File: config.mk
export PLATFORM = asap7
export DESIGN_NAME = qk_inst_sequencer
export DESIGN_NICKNAME = d
export VERILOG_FILES = /design/src/rtl/qk_inst_sequencer.sv
export SDC_FILE = /design/constraint.sdc
export NUM_CORES = 1
export LEC_CHECK = 0
export BUFFER_PORTS_ARGS = -buffer_cell BUFx2_ASAP7_75t_R
export CAP_MARGIN = 20
export CORE_ASPECT_RATIO = 0.9
export CORE_MARGIN = 1
export CORE_UTILIZATION = 45
export CORNER = TC
export CTS_BUF_LIST = BUFx16f_ASAP7_75t_R
export DETAILED_ROUTE_END_ITERATION = 8
export PLACE_DENSITY = 0.73
export SETUP_SLACK_MARGIN = 15.0
export SKIP_LAST_GASP = 1
export SLEW_MARGIN = 20
export SYNTH_ARGS = -nofsm -noshare
export SYNTH_HDL_FRONTEND = slang
export SYNTH_SLANG_ARGS = --single-unit
File: constraint.sdc
# times in ps, capacitances in fF
create_clock -name clk -period 360 [get_ports clk]
set_input_delay 72 -clock clk [delete_from_list [all_inputs] [get_ports clk]]
set_output_delay 72 -clock clk [all_outputs]
set_load 5 [all_outputs]
File: src/rtl/qk_inst_sequencer.sv
// Instruction sequencer for fullchip: collects Q/K vectors, then issues load/execute/drain/readout.
// Optional pmem readout phase is built only when SEQ_READBACK_EN is defined.
module qk_inst_sequencer #(
   parameter int unsigned bw     = 8,
   parameter int unsigned pr     = 8,
   parameter int unsigned col    = 8,
   parameter int unsigned addr_w = 4,
   parameter int unsigned gap    = 10
) (
   input  logic                clk,
   input  logic                reset_n,
   input  logic                start,
   input  logic [addr_w:0]     n_q,
   input  logic [pr*bw-1:0]    vec_in,
   input  logic                vec_valid,
   output logic                vec_ready,
   output logic [16:0]         inst,
   output logic [pr*bw-1:0]    mem_in,
   output logic                busy,
   output logic                out_valid,
   output logic                done
);

   localparam int unsigned vec_w     = pr * bw;
   localparam int unsigned nq_w      = addr_w + 1;
   localparam int unsigned q_depth   = 1 << addr_w;
   localparam int unsigned cnt_max_a = (q_depth > col + 2) ? q_depth : col + 2;
   localparam int unsigned cnt_max   = (cnt_max_a > gap) ? cnt_max_a : gap;
   localparam int unsigned cnt_w     = $clog2(cnt_max + 1);

   localparam logic [3:0] S_IDLE  = 4'd0;
   localparam logic [3:0] S_QWR   = 4'd1;
   localparam logic [3:0] S_KWR   = 4'd2;
   localparam logic [3:0] S_GAP_A = 4'd3;
   localparam logic [3:0] S_KLOAD = 4'd4;
   localparam logic [3:0] S_GAP_B = 4'd5;
   localparam logic [3:0] S_EXEC  = 4'd6;
   localparam logic [3:0] S_GAP_C = 4'd7;
   localparam logic [3:0] S_DRAIN = 4'd8;
   localparam logic [3:0] S_DONE  = 4'd10;
`ifdef SEQ_READBACK_EN
   localparam logic [3:0] S_READ  = 4'd9;
   localparam logic [3:0] after_drain = S_READ;
`else
   localparam logic [3:0] after_drain = S_DONE;
`endif

   // A zero gap removes the idle state entirely
   localparam logic [3:0] after_kwr   = (gap == 0) ? S_KLOAD : S_GAP_A;
   localparam logic [3:0] after_kload = (gap == 0) ? S_EXEC  : S_GAP_B;
   localparam logic [3:0] after_exec  = (gap == 0) ? S_DRAIN : S_GAP_C;

   typedef struct packed {
      logic       ofifo_rd;
      logic [3:0] qkmem_add;
      logic [3:0] pmem_add;
      logic       execute;
      logic       load;
      logic       qmem_rd;
      logic       qmem_wr;
      logic       kmem_rd;
      logic       kmem_wr;
      logic       pmem_rd;
      logic       pmem_wr;
   } inst_t;

   logic [3:0]       state_q, state_d;
   logic [cnt_w-1:0] cnt_q, cnt_d;
   logic [nq_w-1:0]  neff_q, neff_d;
   inst_t            inst_q, inst_d;
   logic [vec_w-1:0] mem_in_q, mem_in_d;
   logic             vec_ready_q, busy_q, done_q;
   logic             hs, last_q, last_col, last_gap, last_kload;

   assign hs         = vec_valid & vec_ready_q;
   assign last_q     = (cnt_q == cnt_w'(neff_q) - cnt_w'(1));
   assign last_col   = (cnt_q == cnt_w'(col) - cnt_w'(1));
   assign last_gap   = (cnt_q == cnt_w'(gap) - cnt_w'(1));
   assign last_kload = (cnt_q == cnt_w'(col) + cnt_w'(1));

   // Next state plus the instruction word to present on the following cycle
   always_comb begin
      state_d  = state_q;
      cnt_d    = cnt_q;
      neff_d   = neff_q;
      inst_d   = '0;
      mem_in_d = '0;
      case (state_q)
         S_IDLE: begin
            cnt_d = '0;
            if (start) begin
               if (n_q > nq_w'(q_depth)) neff_d = nq_w'(q_depth);
               else                      neff_d = n_q;
               state_d = (n_q == '0) ? S_DONE : S_QWR;
            end
         end
         S_QWR: begin
            if (hs) begin
               inst_d.qmem_wr   = 1'b1;
               inst_d.qkmem_add = 4'(cnt_q);
               mem_in_d         = vec_in;
               if (last_q) begin
                  cnt_d   = '0;
                  state_d = S_KWR;
               end else begin
                  cnt_d = cnt_q + cnt_w'(1);
               end
            end
         end
         S_KWR: begin
            if (hs) begin
               inst_d.kmem_wr   = 1'b1;
               inst_d.qkmem_add = 4'(cnt_q);
               mem_in_d         = vec_in;
               if (last_col) begin
                  cnt_d   = '0;
                  state_d = after_kwr;
               end else begin
                  cnt_d = cnt_q + cnt_w'(1);
               end
            end
         end
         S_GAP_A, S_GAP_B, S_GAP_C: begin
            if (last_gap) begin
               cnt_d = '0;
               if (state_q == S_GAP_A)      state_d = S_KLOAD;
               else if (state_q == S_GAP_B) state_d = S_EXEC;
               else                         state_d = S_DRAIN;
            end else begin
               cnt_d = cnt_q + cnt_w'(1);
            end
         end
         S_KLOAD: begin
            inst_d.load = 1'b1;
            if (cnt_q != '0 && cnt_q <= cnt_w'(col)) begin
               inst_d.kmem_rd   = 1'b1;
               inst_d.qkmem_add = 4'(cnt_q - cnt_w'(1));
            end
            if (last_kload) begin
               cnt_d   = '0;
               state_d = after_kload;
            end else begin
               cnt_d = cnt_q + cnt_w'(1);
            end
         end
         S_EXEC: begin
            inst_d.execute   = 1'b1;
            inst_d.qmem_rd   = 1'b1;
            inst_d.qkmem_add = 4'(cnt_q);
            if (last_q) begin
               cnt_d   = '0;
               state_d = after_exec;
            end else begin
               cnt_d = cnt_q + cnt_w'(1);
            end
         end
         S_DRAIN: begin
            inst_d.ofifo_rd = 1'b1;
            inst_d.pmem_wr  = 1'b1;
            inst_d.pmem_add = 4'(cnt_q);
            if (last_q) begin
               cnt_d   = '0;
               state_d = after_drain;
            end else begin
               cnt_d = cnt_q + cnt_w'(1);
            end
         end
`ifdef SEQ_READBACK_EN
         S_READ: begin
            inst_d.pmem_rd  = 1'b1;
            inst_d.pmem_add = 4'(cnt_q);
            if (last_q) begin
               cnt_d   = '0;
               state_d = S_DONE;
            end else begin
               cnt_d = cnt_q + cnt_w'(1);
            end
         end
`endif
         S_DONE: begin
            cnt_d   = '0;
            state_d = S_IDLE;
         end
         default: begin
            cnt_d   = '0;
            state_d = S_IDLE;
         end
      endcase
   end

   // Status flags follow the next state so they line up with the state they describe
   always_ff @(posedge clk or negedge reset_n) begin
      if (!reset_n) begin
         state_q     <= S_IDLE;
         cnt_q       <= '0;
         neff_q      <= '0;
         inst_q      <= '0;
         mem_in_q    <= '0;
         vec_ready_q <= 1'b0;
         busy_q      <= 1'b0;
         done_q      <= 1'b0;
      end else begin
         state_q     <= state_d;
         cnt_q       <= cnt_d;
         neff_q      <= neff_d;
         inst_q      <= inst_d;
         mem_in_q    <= mem_in_d;
         vec_ready_q <= (state_d == S_QWR) || (state_d == S_KWR);
         busy_q      <= (state_d != S_IDLE);
         done_q      <= (state_d == S_DONE);
      end
   end

`ifdef SEQ_READBACK_EN
   logic out_valid_q;

   // pmem has one cycle of read latency
   always_ff @(posedge clk or negedge reset_n) begin
      if (!reset_n) out_valid_q <= 1'b0;
      else          out_valid_q <= inst_q.pmem_rd;
   end

   assign out_valid = out_valid_q;
`else
   assign out_valid = 1'b0;
`endif

   assign inst      = inst_q;
   assign mem_in    = mem_in_q;
   assign vec_ready = vec_ready_q;
   assign busy      = busy_q;
   assign done      = done_q;

endmodule
==> impl_metrics.tcl, run 1 <==
set metrics [dict create \
    utilization_pct 61.5 \
    yosysSeqAreaShare_pct 59.4 \
    num_antenna_cells 0 \
    fillCellCount 724 \
    power_density_nw_per_um2 13200 \
    drtIter0Drc 107 \
    critical_path_class "reg2reg" \
    finalCriticalPeriod_ps 330 \
    slowest_stage "DFFASRHQNx1" \
    crit_buf_inv 1 \
    tritoncts "done" \
    cts.clk_slew.worst_paths_ps 12 \
    hold_viol 0 \
    grt_usage_pct 7.99 \
    max_stage_delay_ps 88 \
    clk_latency_ps 48 \
    hold_path.class "in2async" \
    core.rowCount 40 \
    cts_max_level 3 \
    vdd_ir_drop_max_mv 3.64 \
    maxCapViolations 0 \
    synthesis.area_um2 60.6 \
    nets 725 \
    async_reset_ff_share_pct 100 \
    fin_cells 737 \
    worst-r2r-setup-slack_ps 30 \
    grt_pass1_vias 4017 \
    ff2ff_path_depth 7 \
    drt_pass1_iterations 3 \
    crit_start "cnt_q[1]" \
    cts_buffers 9 \
    path_cells "INVx6, OR5x1, OR5x1, OA211x2, OAI21x1, OA21x2, AO22x2" \
    portBuffers 155 \
    yosysUniqueCellTypes 39 \
    cp_max_fo 6 \
    core-area_um2 132 \
    syn_to_final_growth_pct 33.7 \
    ys_ff_latch 95 \
    dp_cells 717 \
    globalplace.congestion 0.553 \
    drv_slew 0 \
    cp_common_cell "OR5x1" \
    num_vias 4224 \
    crit_path_start_kind "register" \
    r2r_start "cnt_q[1]" \
    vias_per_cell 5.73 \
    clock_skew_ps 4.48 \
    die_x_um 14.2 \
    status "completed" \
    grt.overflow.total 0 \
    die-area_um2 185 \
    cp_data_arrival_time_ps 360 \
    clock-root-buffer "BUFx16f" \
    required_ps 389 \
    p_leak_nw 60.3 \
    synth-main-ff-cell "DFFASRHQNx1" \
    synth_cells 400 \
    rsz0062_at_grt "no" \
    yosysWarnings 1 \
    boundaryPins 158 \
    setup_violations 0 \
    cts.path.max_buffers 2 \
    timing.fmax_ghz 3.03 \
    drive_above_1_share_pct 43.4 \
    end_kind "register" \
    initial_core_util_pct 46.0 \
    tightest_slew_ps 108 \
    period_share_pct 91.8 \
    die_y_um 13.0 \
    antenna_left 0 \
    slew-limit-headroom_pct 66.2 \
    syn_avg_cell_area_um2 0.151 \
    grt_pass1_wl_mm 1.86 \
    post_drt_wl_per_cell_um 1.64 \
    drt-total-wl_mm 1.21 \
    drc 0 \
    grt_max_degree 63 \
    worst_path_dominant_cell_family "compound AO/OA/AOI/OAI gates" \
    cts_sinks 95 \
    setup_tns_ps 0 \
    r2r_end "vec_ready" \
    hpwl_um 954 \
]
-- state kept, by name (all words and copies together), names as in the netlist --
name       cells
mem_in        64
inst          14
cnt_q          5
neff_q         5
state_q        4
busy           1
done           1
vec_ready      1
-- routing by layer --
metal	GRT usage, %	wire (um)	part of all wire (%)
M5	3.57	79	6.5
M4	2.92	187	15
M7	0	0	0
M2	18.1	407	34
M3	15.1	534	44
M6	0	0	0
-- cell families (layout without fill, tap and decap cells) --
logic type / Yosys count / in the layout / synth area share, %
buf+inv: 124 / 286 / 11.3
simple gates: 137 / 137 / 20.6
flops: 95 / 95 / 59.4
xor+xnor: 7 / 7 / 1.88
other cells: 2 / 97 / 0.144
compound gates: 35 / 35 / 6.62
-- synth_stat cells, drive strengths merged (4+ instances only) --
master	n	area share (%)
NOR2	12	1.7
XNOR2	4	1.1
AO32	4	0.77
OA21	6	1.0
DFFASRHQN	95	59
AND4	6	1.0
NAND2	11	1.6
AND2	72	10
OR4	4	0.75
AO21	13	1.9
AND3	16	2.3
INV	101	7.5
OR3	7	1.0
BUF	23	3.8
-- where the power goes --
| group | internal [W] | total [W] | switching (W) |
|---|---|---|---|
| clock | 0.000179 | 0.000303 | 0.000124 |
| combinational | 0.000193 | 0.000440 | 0.000247 |
| sequential | 0.000295 | 0.000329 | 0.0000346 |
| total | 0.000666 | 0.00107 | 0.000406 |
-- layout by cell type (no fill, tap or decap), types with 9 or more instances in the layout --
cell type    netlist  layout
BUFx2             14     154
INVx1             97      98
DFFASRHQNx1       95      95
TIEHIx1            1      95
AND2x2            72      72
AND3x1            16      16
AO21x1            13      13
NOR2x1            12      12
NAND2x1           11      11
BUFx3              0      11
BUFx16f            0       9
-- worst max-delay path by stage --
stage / end / cells past startpoint / slack, ps
after detailed placement: busy / 7 / 24
after floorplan: vec_ready / 8 / 43
final: vec_ready / 7 / 30
after CTS: inst[13] / 7 / 19
after global placement: busy / 7 / 30
after global routing: vec_ready / 7 / 24
-- layout make-up --
type | instances | area, um^2 | area share [%]
clock inverters | 7 | 0.510 | 0.630
clock buffers | 9 | 2.89 | 3.56
flip-flops and latches | 95 | 36.0 | 44.4
tie cells | 97 | 4.24 | 5.24
multi-input cells | 179 | 17.7 | 21.8
repair buffers | 169 | 12.8 | 15.8
inverters | 101 | 4.55 | 5.61
well taps | 80 | 2.33 | 2.88
-- worst reg2reg max path, delay by kind of cell, from the launching register on --
kind / cells / stage delay, ps
buffers and inverters: 1 / 18
flip-flops: 1 / 88
AND/OR/NAND/NOR: 2 / 102
AO/OA/AOI/OAI: 4 / 105
-- what timing repair did --
item / CTS / global route
hold buffers: 0 / 0
endpoints found under the setup margin: 0 / 5
hold endpoints to repair: 0 / 0
gates resized for setup: 0 / 1
setup buffers: 0 / 4
-- through the flow --
step           power, W  hold slack, ps  instance area [um^2]  worst slack (ps)
6_report        0.00107            37.9                  81.0              29.6
5_1_grt         0.00111            41.7                  81.0              24.4
4_1_cts         0.00107            39.9                  80.6              18.8
3_5_place_dp   0.000765            75.8                  77.2              24.1
3_3_place_gp   0.000759            75.9                  77.2              29.7
2_1_floorplan  0.000679            50.8                  64.7              42.6
Note: power is estimated with default switching activity, not from simulation.
==> inputs of run 2 (changes only) <==
ABC_AREA = 1   (was default)
PLACE_DENSITY = 0.71   (was 0.73)
SETUP_SLACK_MARGIN = 20.0   (was 15.0)
==> run 2 against run 1 <==
Die area increased by 13%; non-clock buffer count is 6 lower; clock power is 7.6% higher; routed wire length increased by 19%; sequential share of layout area fell by 4.5 points.
==> impl_metrics.tcl, run 2 <==
set metrics [dict create \
    core.rowCount 43 \
    tightest_slew_ps 183 \
    yosysSeqAreaShare_pct 51.7 \
    antenna_left 0 \
    fillCellCount 799 \
    holdBufCountCts 0 \
    grt_pass1_vias 4603 \
    finalCriticalPeriod_ps 321 \
    cp_max_fo 8 \
    grt_max_degree 83 \
    cts_buffers 9 \
    status "completed" \
    end_kind "register" \
    critical_path_class "reg2reg" \
    drv_slew 0 \
    synth-main-ff-cell "DFFASRHQNx1" \
    die_y_um 13.8 \
    yosysUniqueCellTypes 33 \
    pwr-share-seq_pct 28.2 \
    utilization_pct 59.5 \
    swShare_pct 43.7 \
    synth_most_common_cell "INVx1" \
    crit_start "cnt_q[1]" \
    timing.fmax_ghz 3.12 \
    ys_ff_latch 95 \
    tritoncts "done" \
    cts_sinks 95 \
    r2r_start "cnt_q[1]" \
    cts.path.max_buffers 2 \
    rsz0062_at_grt "no" \
    die_x_um 15.1 \
    power_frac_comb_pct 47.8 \
    final_common_cell "BUFx2" \
    async_reset_ff_share_pct 100 \
    grt_pass1_wl_mm 2.29 \
    yosysWarnings 1 \
    cp_data_arrival_time_ps 349 \
    clock_power_share_pct 24.1 \
    holdWs_ps 22.7 \
    period_share_pct 89.1 \
    p_leak_nw 66.2 \
    yosysTopAreaCell "DFFASRHQNx1" \
    worst-r2r-setup-slack_ps 39 \
    ff2ff_path_depth 10 \
    post_drt_wl_per_cell_um 1.77 \
    num_vias 4792 \
    cts_setup_buffers 0 \
    hold_path.class "in2async" \
    maxCapViolations 0 \
    core-area_um2 152 \
    final_cell_mix "BUFx2, INVx1, DFFASRHQNx1, TIEHIx1, OA21x2" \
    cts_max_level 3 \
    drt-m2-wl_um 518 \
    setup_tns_ps 0 \
    r2r_end "vec_ready" \
    drtIter0Drc 143 \
    ys_top_cells_by_area "DFFASRHQNx1, OA21x2, INVx1" \
    ctsResizeCount 0 \
    grt.overflow.total 0 \
    drt-total-wl_mm 1.44 \
    synth_common_cells "INVx1, DFFASRHQNx1, OA21x2" \
    p_sw_w 0.000591 \
    route.m4.wl_um 180 \
    drt_pass1_iterations 4 \
    nets 794 \
    vias_per_cell 5.90 \
    hpwl_mm 1.12 \
    synth_cells 477 \
    initial_core_util_pct 45.9 \
    crit_path_start_kind "register" \
    vdd_ir_drop_max_mv 6.19 \
    largest_reg_flops 64 \
    setup_violations 0 \
    num_antenna_cells 0 \
    syn_to_final_growth_pct 29.6 \
    p_int_w 0.000763 \
    portBuffers 155 \
    power_density_nw_per_um2 15000 \
    die-area_um2 209 \
    clock-root-buffer "BUFx16f" \
    required_ps 388 \
    syn_avg_cell_area_um2 0.146 \
    drive_above_1_share_pct 40.6 \
    drc 0 \
    post-synth-top-area-fraction_pct 51.7 \
    clk_latency_ps 48 \
    slew-limit-headroom_pct 42.9 \
    grt_usage_pct 8.54 \
    globalplace.congestion 0.584 \
    boundaryPins 158 \
    hold_viol 0 \
    power.total_w 0.00135 \
    cts.clk_slew.worst_paths_ps 13 \
    clock_skew_ps 3.54 \
    synthesis.area_um2 69.6 \
    wl_m3_um 669 \
]
-- run 2: cell types whose count changed in the layout (fill, tap and decap cells not counted), sizes merged, moves of 9 or more --
cell   previous run  this run
OAI21             2        14
INV             108       127
OA21              6        70
NAND2            11        37
AOI21             1        18
NOR2             12        40
AO21             13         4
AND2             72         9
-- run 2: cell families (layout without fill, tap and decap cells) --
family | count (synthesis) | in the layout | share of synthesized area, %
compound gates | 116 | 116 | 18.3
xor+xnor | 9 | 9 | 2.09
simple gates | 108 | 108 | 16.4
other cells | 2 | 97 | 0.126
flops | 95 | 95 | 51.7
buf+inv | 147 | 301 | 11.4
-- run 2: final cells by class --
type	instances	area, um^2	share of cell area [%]
Clock inverter	7	1.17	1.29
Sequential cell	95	36.0	39.9
Inverter	122	5.63	6.24
Multi-Input combinational cell	233	25.6	28.4
Tap cell	86	2.51	2.78
Clock buffer	9	2.89	3.20
Timing Repair Buffer	163	12.2	13.5
Tie cell	97	4.24	4.70
-- run 2: routing by layer --
layer / GRT usage (%) / part of all wire, % / vias to the layer above
M7: 0 / 0 / -
M6: 0 / 0 / 0
M5: 2.92 / 5.0 / 0
M4: 3.18 / 13 / 83
M3: 16.4 / 46 / 310
M2: 19.6 / 36 / 2576
M1: - / - / 1823
-- run 2: power by group through the flow --
stage / clock [W] / sequential (W) / combinational (W)
after floorplan: 0 / 0.000369 / 0.000552
after global placement: 0 / 0.000385 / 0.000642
after detailed placement: 0 / 0.000387 / 0.000647
after CTS: 0.000330 / 0.000382 / 0.000648
after global routing: 0.000339 / 0.000386 / 0.000677
final: 0.000326 / 0.000382 / 0.000647
-- run 2: critical path: stages, from the launching register on --
cell and delay [ps]:
DFFASRHQNx1 101, INVx3 24, NOR3x1 26, NAND2x2 25, NAND2x1 27, OAI21x1 21
NOR2x1 17, OAI21x1 14, NOR2x1 16, OAI21x1 15, NOR2x2 11
-- run 2: through the flow --
stage	setup slack, ps	instance area (um^2)	std cells
floorplan	65.8	73.8	572
detailed placement	38.7	86.2	796
global placement	44.7	86.2	796
global route	26.6	90.3	812
finish	39.2	90.3	812
CTS	39.8	90.3	812
-- run 2: how the worst max path moves through the flow --
stage | endpoint | slack [ps] | depth (start not counted)
floorplan | cnt_q[0] | 66 | 11
global placement | cnt_q[0] | 45 | 10
detailed placement | cnt_q[0] | 39 | 10
CTS | vec_ready | 40 | 9
global route | cnt_q[0] | 27 | 10
finish | vec_ready | 39 | 10
==> inputs of run 3 (changes only) <==
CAP_MARGIN = default   (was 20)
CORE_MARGIN = 2   (was 1)
==> run 3 against run 2 <==
Non-clock buffer count grew 1; setup slack worse by 0.095 ps; register-to-register slack is essentially flat; combinational power barely moved; first-iteration DRC count is 24% lower; global-route usage fell by 1.4 points; critical path depth down 2; sequential power hardly changed; worst hold slack gained 17 ps.
==> impl_metrics.tcl, run 3 (synthesis gave the netlist of run 2 again) <==
set metrics [dict create \
    hpwl_mm 1.28 \
    holdWs_ps 39.8 \
    power_density_nw_per_um2 14900 \
    drive_above_1_share_pct 40.6 \
    clk_latency_ps 48 \
    grt_max_degree 57 \
    rsz0062_at_grt "no" \
    die_y_um 15.8 \
    num_vias 4809 \
    core.rowCount 43 \
    timing.fmax_ghz 3.12 \
    crit_buf_inv 1 \
    cts_sinks 95 \
    boundaryPins 158 \
    core-area_um2 151 \
    vias_per_cell 5.92 \
    swShare_pct 43.4 \
    num_antenna_cells 0 \
    p_sw_w 0.000583 \
    crit_start "cnt_q[1]" \
    fin_cells 812 \
    final_common_cell "BUFx2" \
    cts_max_level 3 \
    clock_skew_ps 3.82 \
    setup_tns_ps 0 \
    drv_slew 0 \
    finalCriticalPeriod_ps 321 \
    cp_max_fo 8 \
    dp_cells 797 \
    clock-root-buffer "BUFx16f" \
    cp_data_arrival_time_ps 349 \
    worstSetupPathDepth 8 \
    grt_pass1_vias 4508 \
    cp_common_cell "AO21x1" \
    hold_path.class "in2reg" \
    crit_end "vec_ready" \
    die_x_um 17.1 \
    cts.path.max_buffers 2 \
    r2r_end "vec_ready" \
    worst_path_dominant_cell_family "flip-flops" \
    vdd_ir_drop_max_mv 5.30 \
    period_share_pct 89.1 \
    status "completed" \
    nets 795 \
    slowest_stage "DFFASRHQNx1" \
    end_kind "register" \
    ctsResizeCount 0 \
    drtIter0Drc 108 \
    largest_reg_flops 64 \
    drt-total-wl_mm 1.59 \
    drt_pass1_iterations 4 \
    slew-limit-headroom_pct 42.2 \
    power_frac_comb_pct 48.3 \
    drc 0 \
    syn_to_final_growth_pct 29.4 \
    critical_path_class "reg2reg" \
    grt_pass1_wl_mm 2.46 \
    worst-r2r-setup-slack_ps 39 \
    grt.overflow.total 0 \
    p_int_w 0.000761 \
    post_drt_wl_per_cell_um 1.95 \
    path_cells "INVx3, NOR3x1, NAND2x2, AO21x1, AO21x1, NOR2x1, OAI21x1, NOR2x2" \
    grt_usage_pct 7.15 \
    final_cell_mix "BUFx2, INVx1, DFFASRHQNx1, TIEHIx1, OA21x2" \
    required_ps 388 \
    cts_setup_buffers 0 \
    crit_path_start_kind "register" \
    hold_viol 0 \
    p_leak_nw 66.2 \
    ff2ff_path_depth 8 \
    tritoncts "done" \
    max_stage_delay_ps 100 \
    cts.clk_slew.worst_paths_ps 13 \
    antenna_left 0 \
    clock_power_share_pct 23.2 \
    die-area_um2 270 \
    tightest_slew_ps 185 \
    portBuffers 155 \
    initial_core_util_pct 46.1 \
    globalplace.congestion 0.555 \
    holdBufCountCts 0 \
    maxCapViolations 0 \
    cts_buffers 9 \
    r2r_start "cnt_q[1]" \
    pwr-share-seq_pct 28.5 \
    setup_violations 0 \
]
[run 3: changes by cell type in the layout (fill, tap and decap cells not counted), sizes merged]
cell	delta
BUF	+1
CKINVDC	-1
[run 3: area by class of cell]
cell class / count / area, um^2
timing repair buffer: 164 / 12.4
clock inverter: 6 / 0.773
fill: 812 / 61.0
inverter: 122 / 5.63
tie: 97 / 4.24
clock buffer: 9 / 2.89
tap: 86 / 2.51
multi-input combinational: 233 / 25.6
sequential: 95 / 36.0
[run 3: layer usage]
metal | vias up | global-route usage (%) | wire length [um]
M2 | 2584 | 15.9 | 600
M6 | 0 | 0 | 0
M1 | 1822 | - | -
M3 | 316 | 13.4 | 698
M4 | 87 | 2.94 | 172
M5 | 0 | 2.98 | 114
M7 | - | 0 | 0
[run 3: power by group through the flow]
| stage | Sequential (W) | Combinational, W | Clock [W] |
|---|---|---|---|
| after floorplan | 0.000369 | 0.000552 | 0 |
| after global placement | 0.000387 | 0.000644 | 0 |
| after detailed placement | 0.000389 | 0.000651 | 0 |
| after CTS | 0.000385 | 0.000652 | 0.000314 |
| after global routing | 0.000388 | 0.000679 | 0.000324 |
| final | 0.000383 | 0.000649 | 0.000312 |
[run 3: per-stage QoR]
step                      setup slack (ps)  power [W]  cell area (um^2)  util, %
after floorplan                       65.8   0.000922              73.8        -
after global placement                42.5    0.00103              86.4     57.2
after global routing                  26.6    0.00139              90.1     59.6
final                                 39.1    0.00134              90.1     59.6
after detailed placement              39.5    0.00104              86.4     57.2
after CTS                             37.1    0.00135              90.1     59.6
[run 3: how the worst min path moves through the flow]
stage / slack [ps] / cells past startpoint / start / to
floorplan: 51 / 0 / reset_n / busy
global placement: 68 / 1 / neff_q[4] / neff_q[4]
detailed placement: 69 / 1 / neff_q[4] / neff_q[4]
CTS: 39 / 2 / vec_in[9] / mem_in[9]
global route: 38 / 2 / vec_in[6] / mem_in[6]
finish: 40 / 2 / vec_in[13] / mem_in[13]
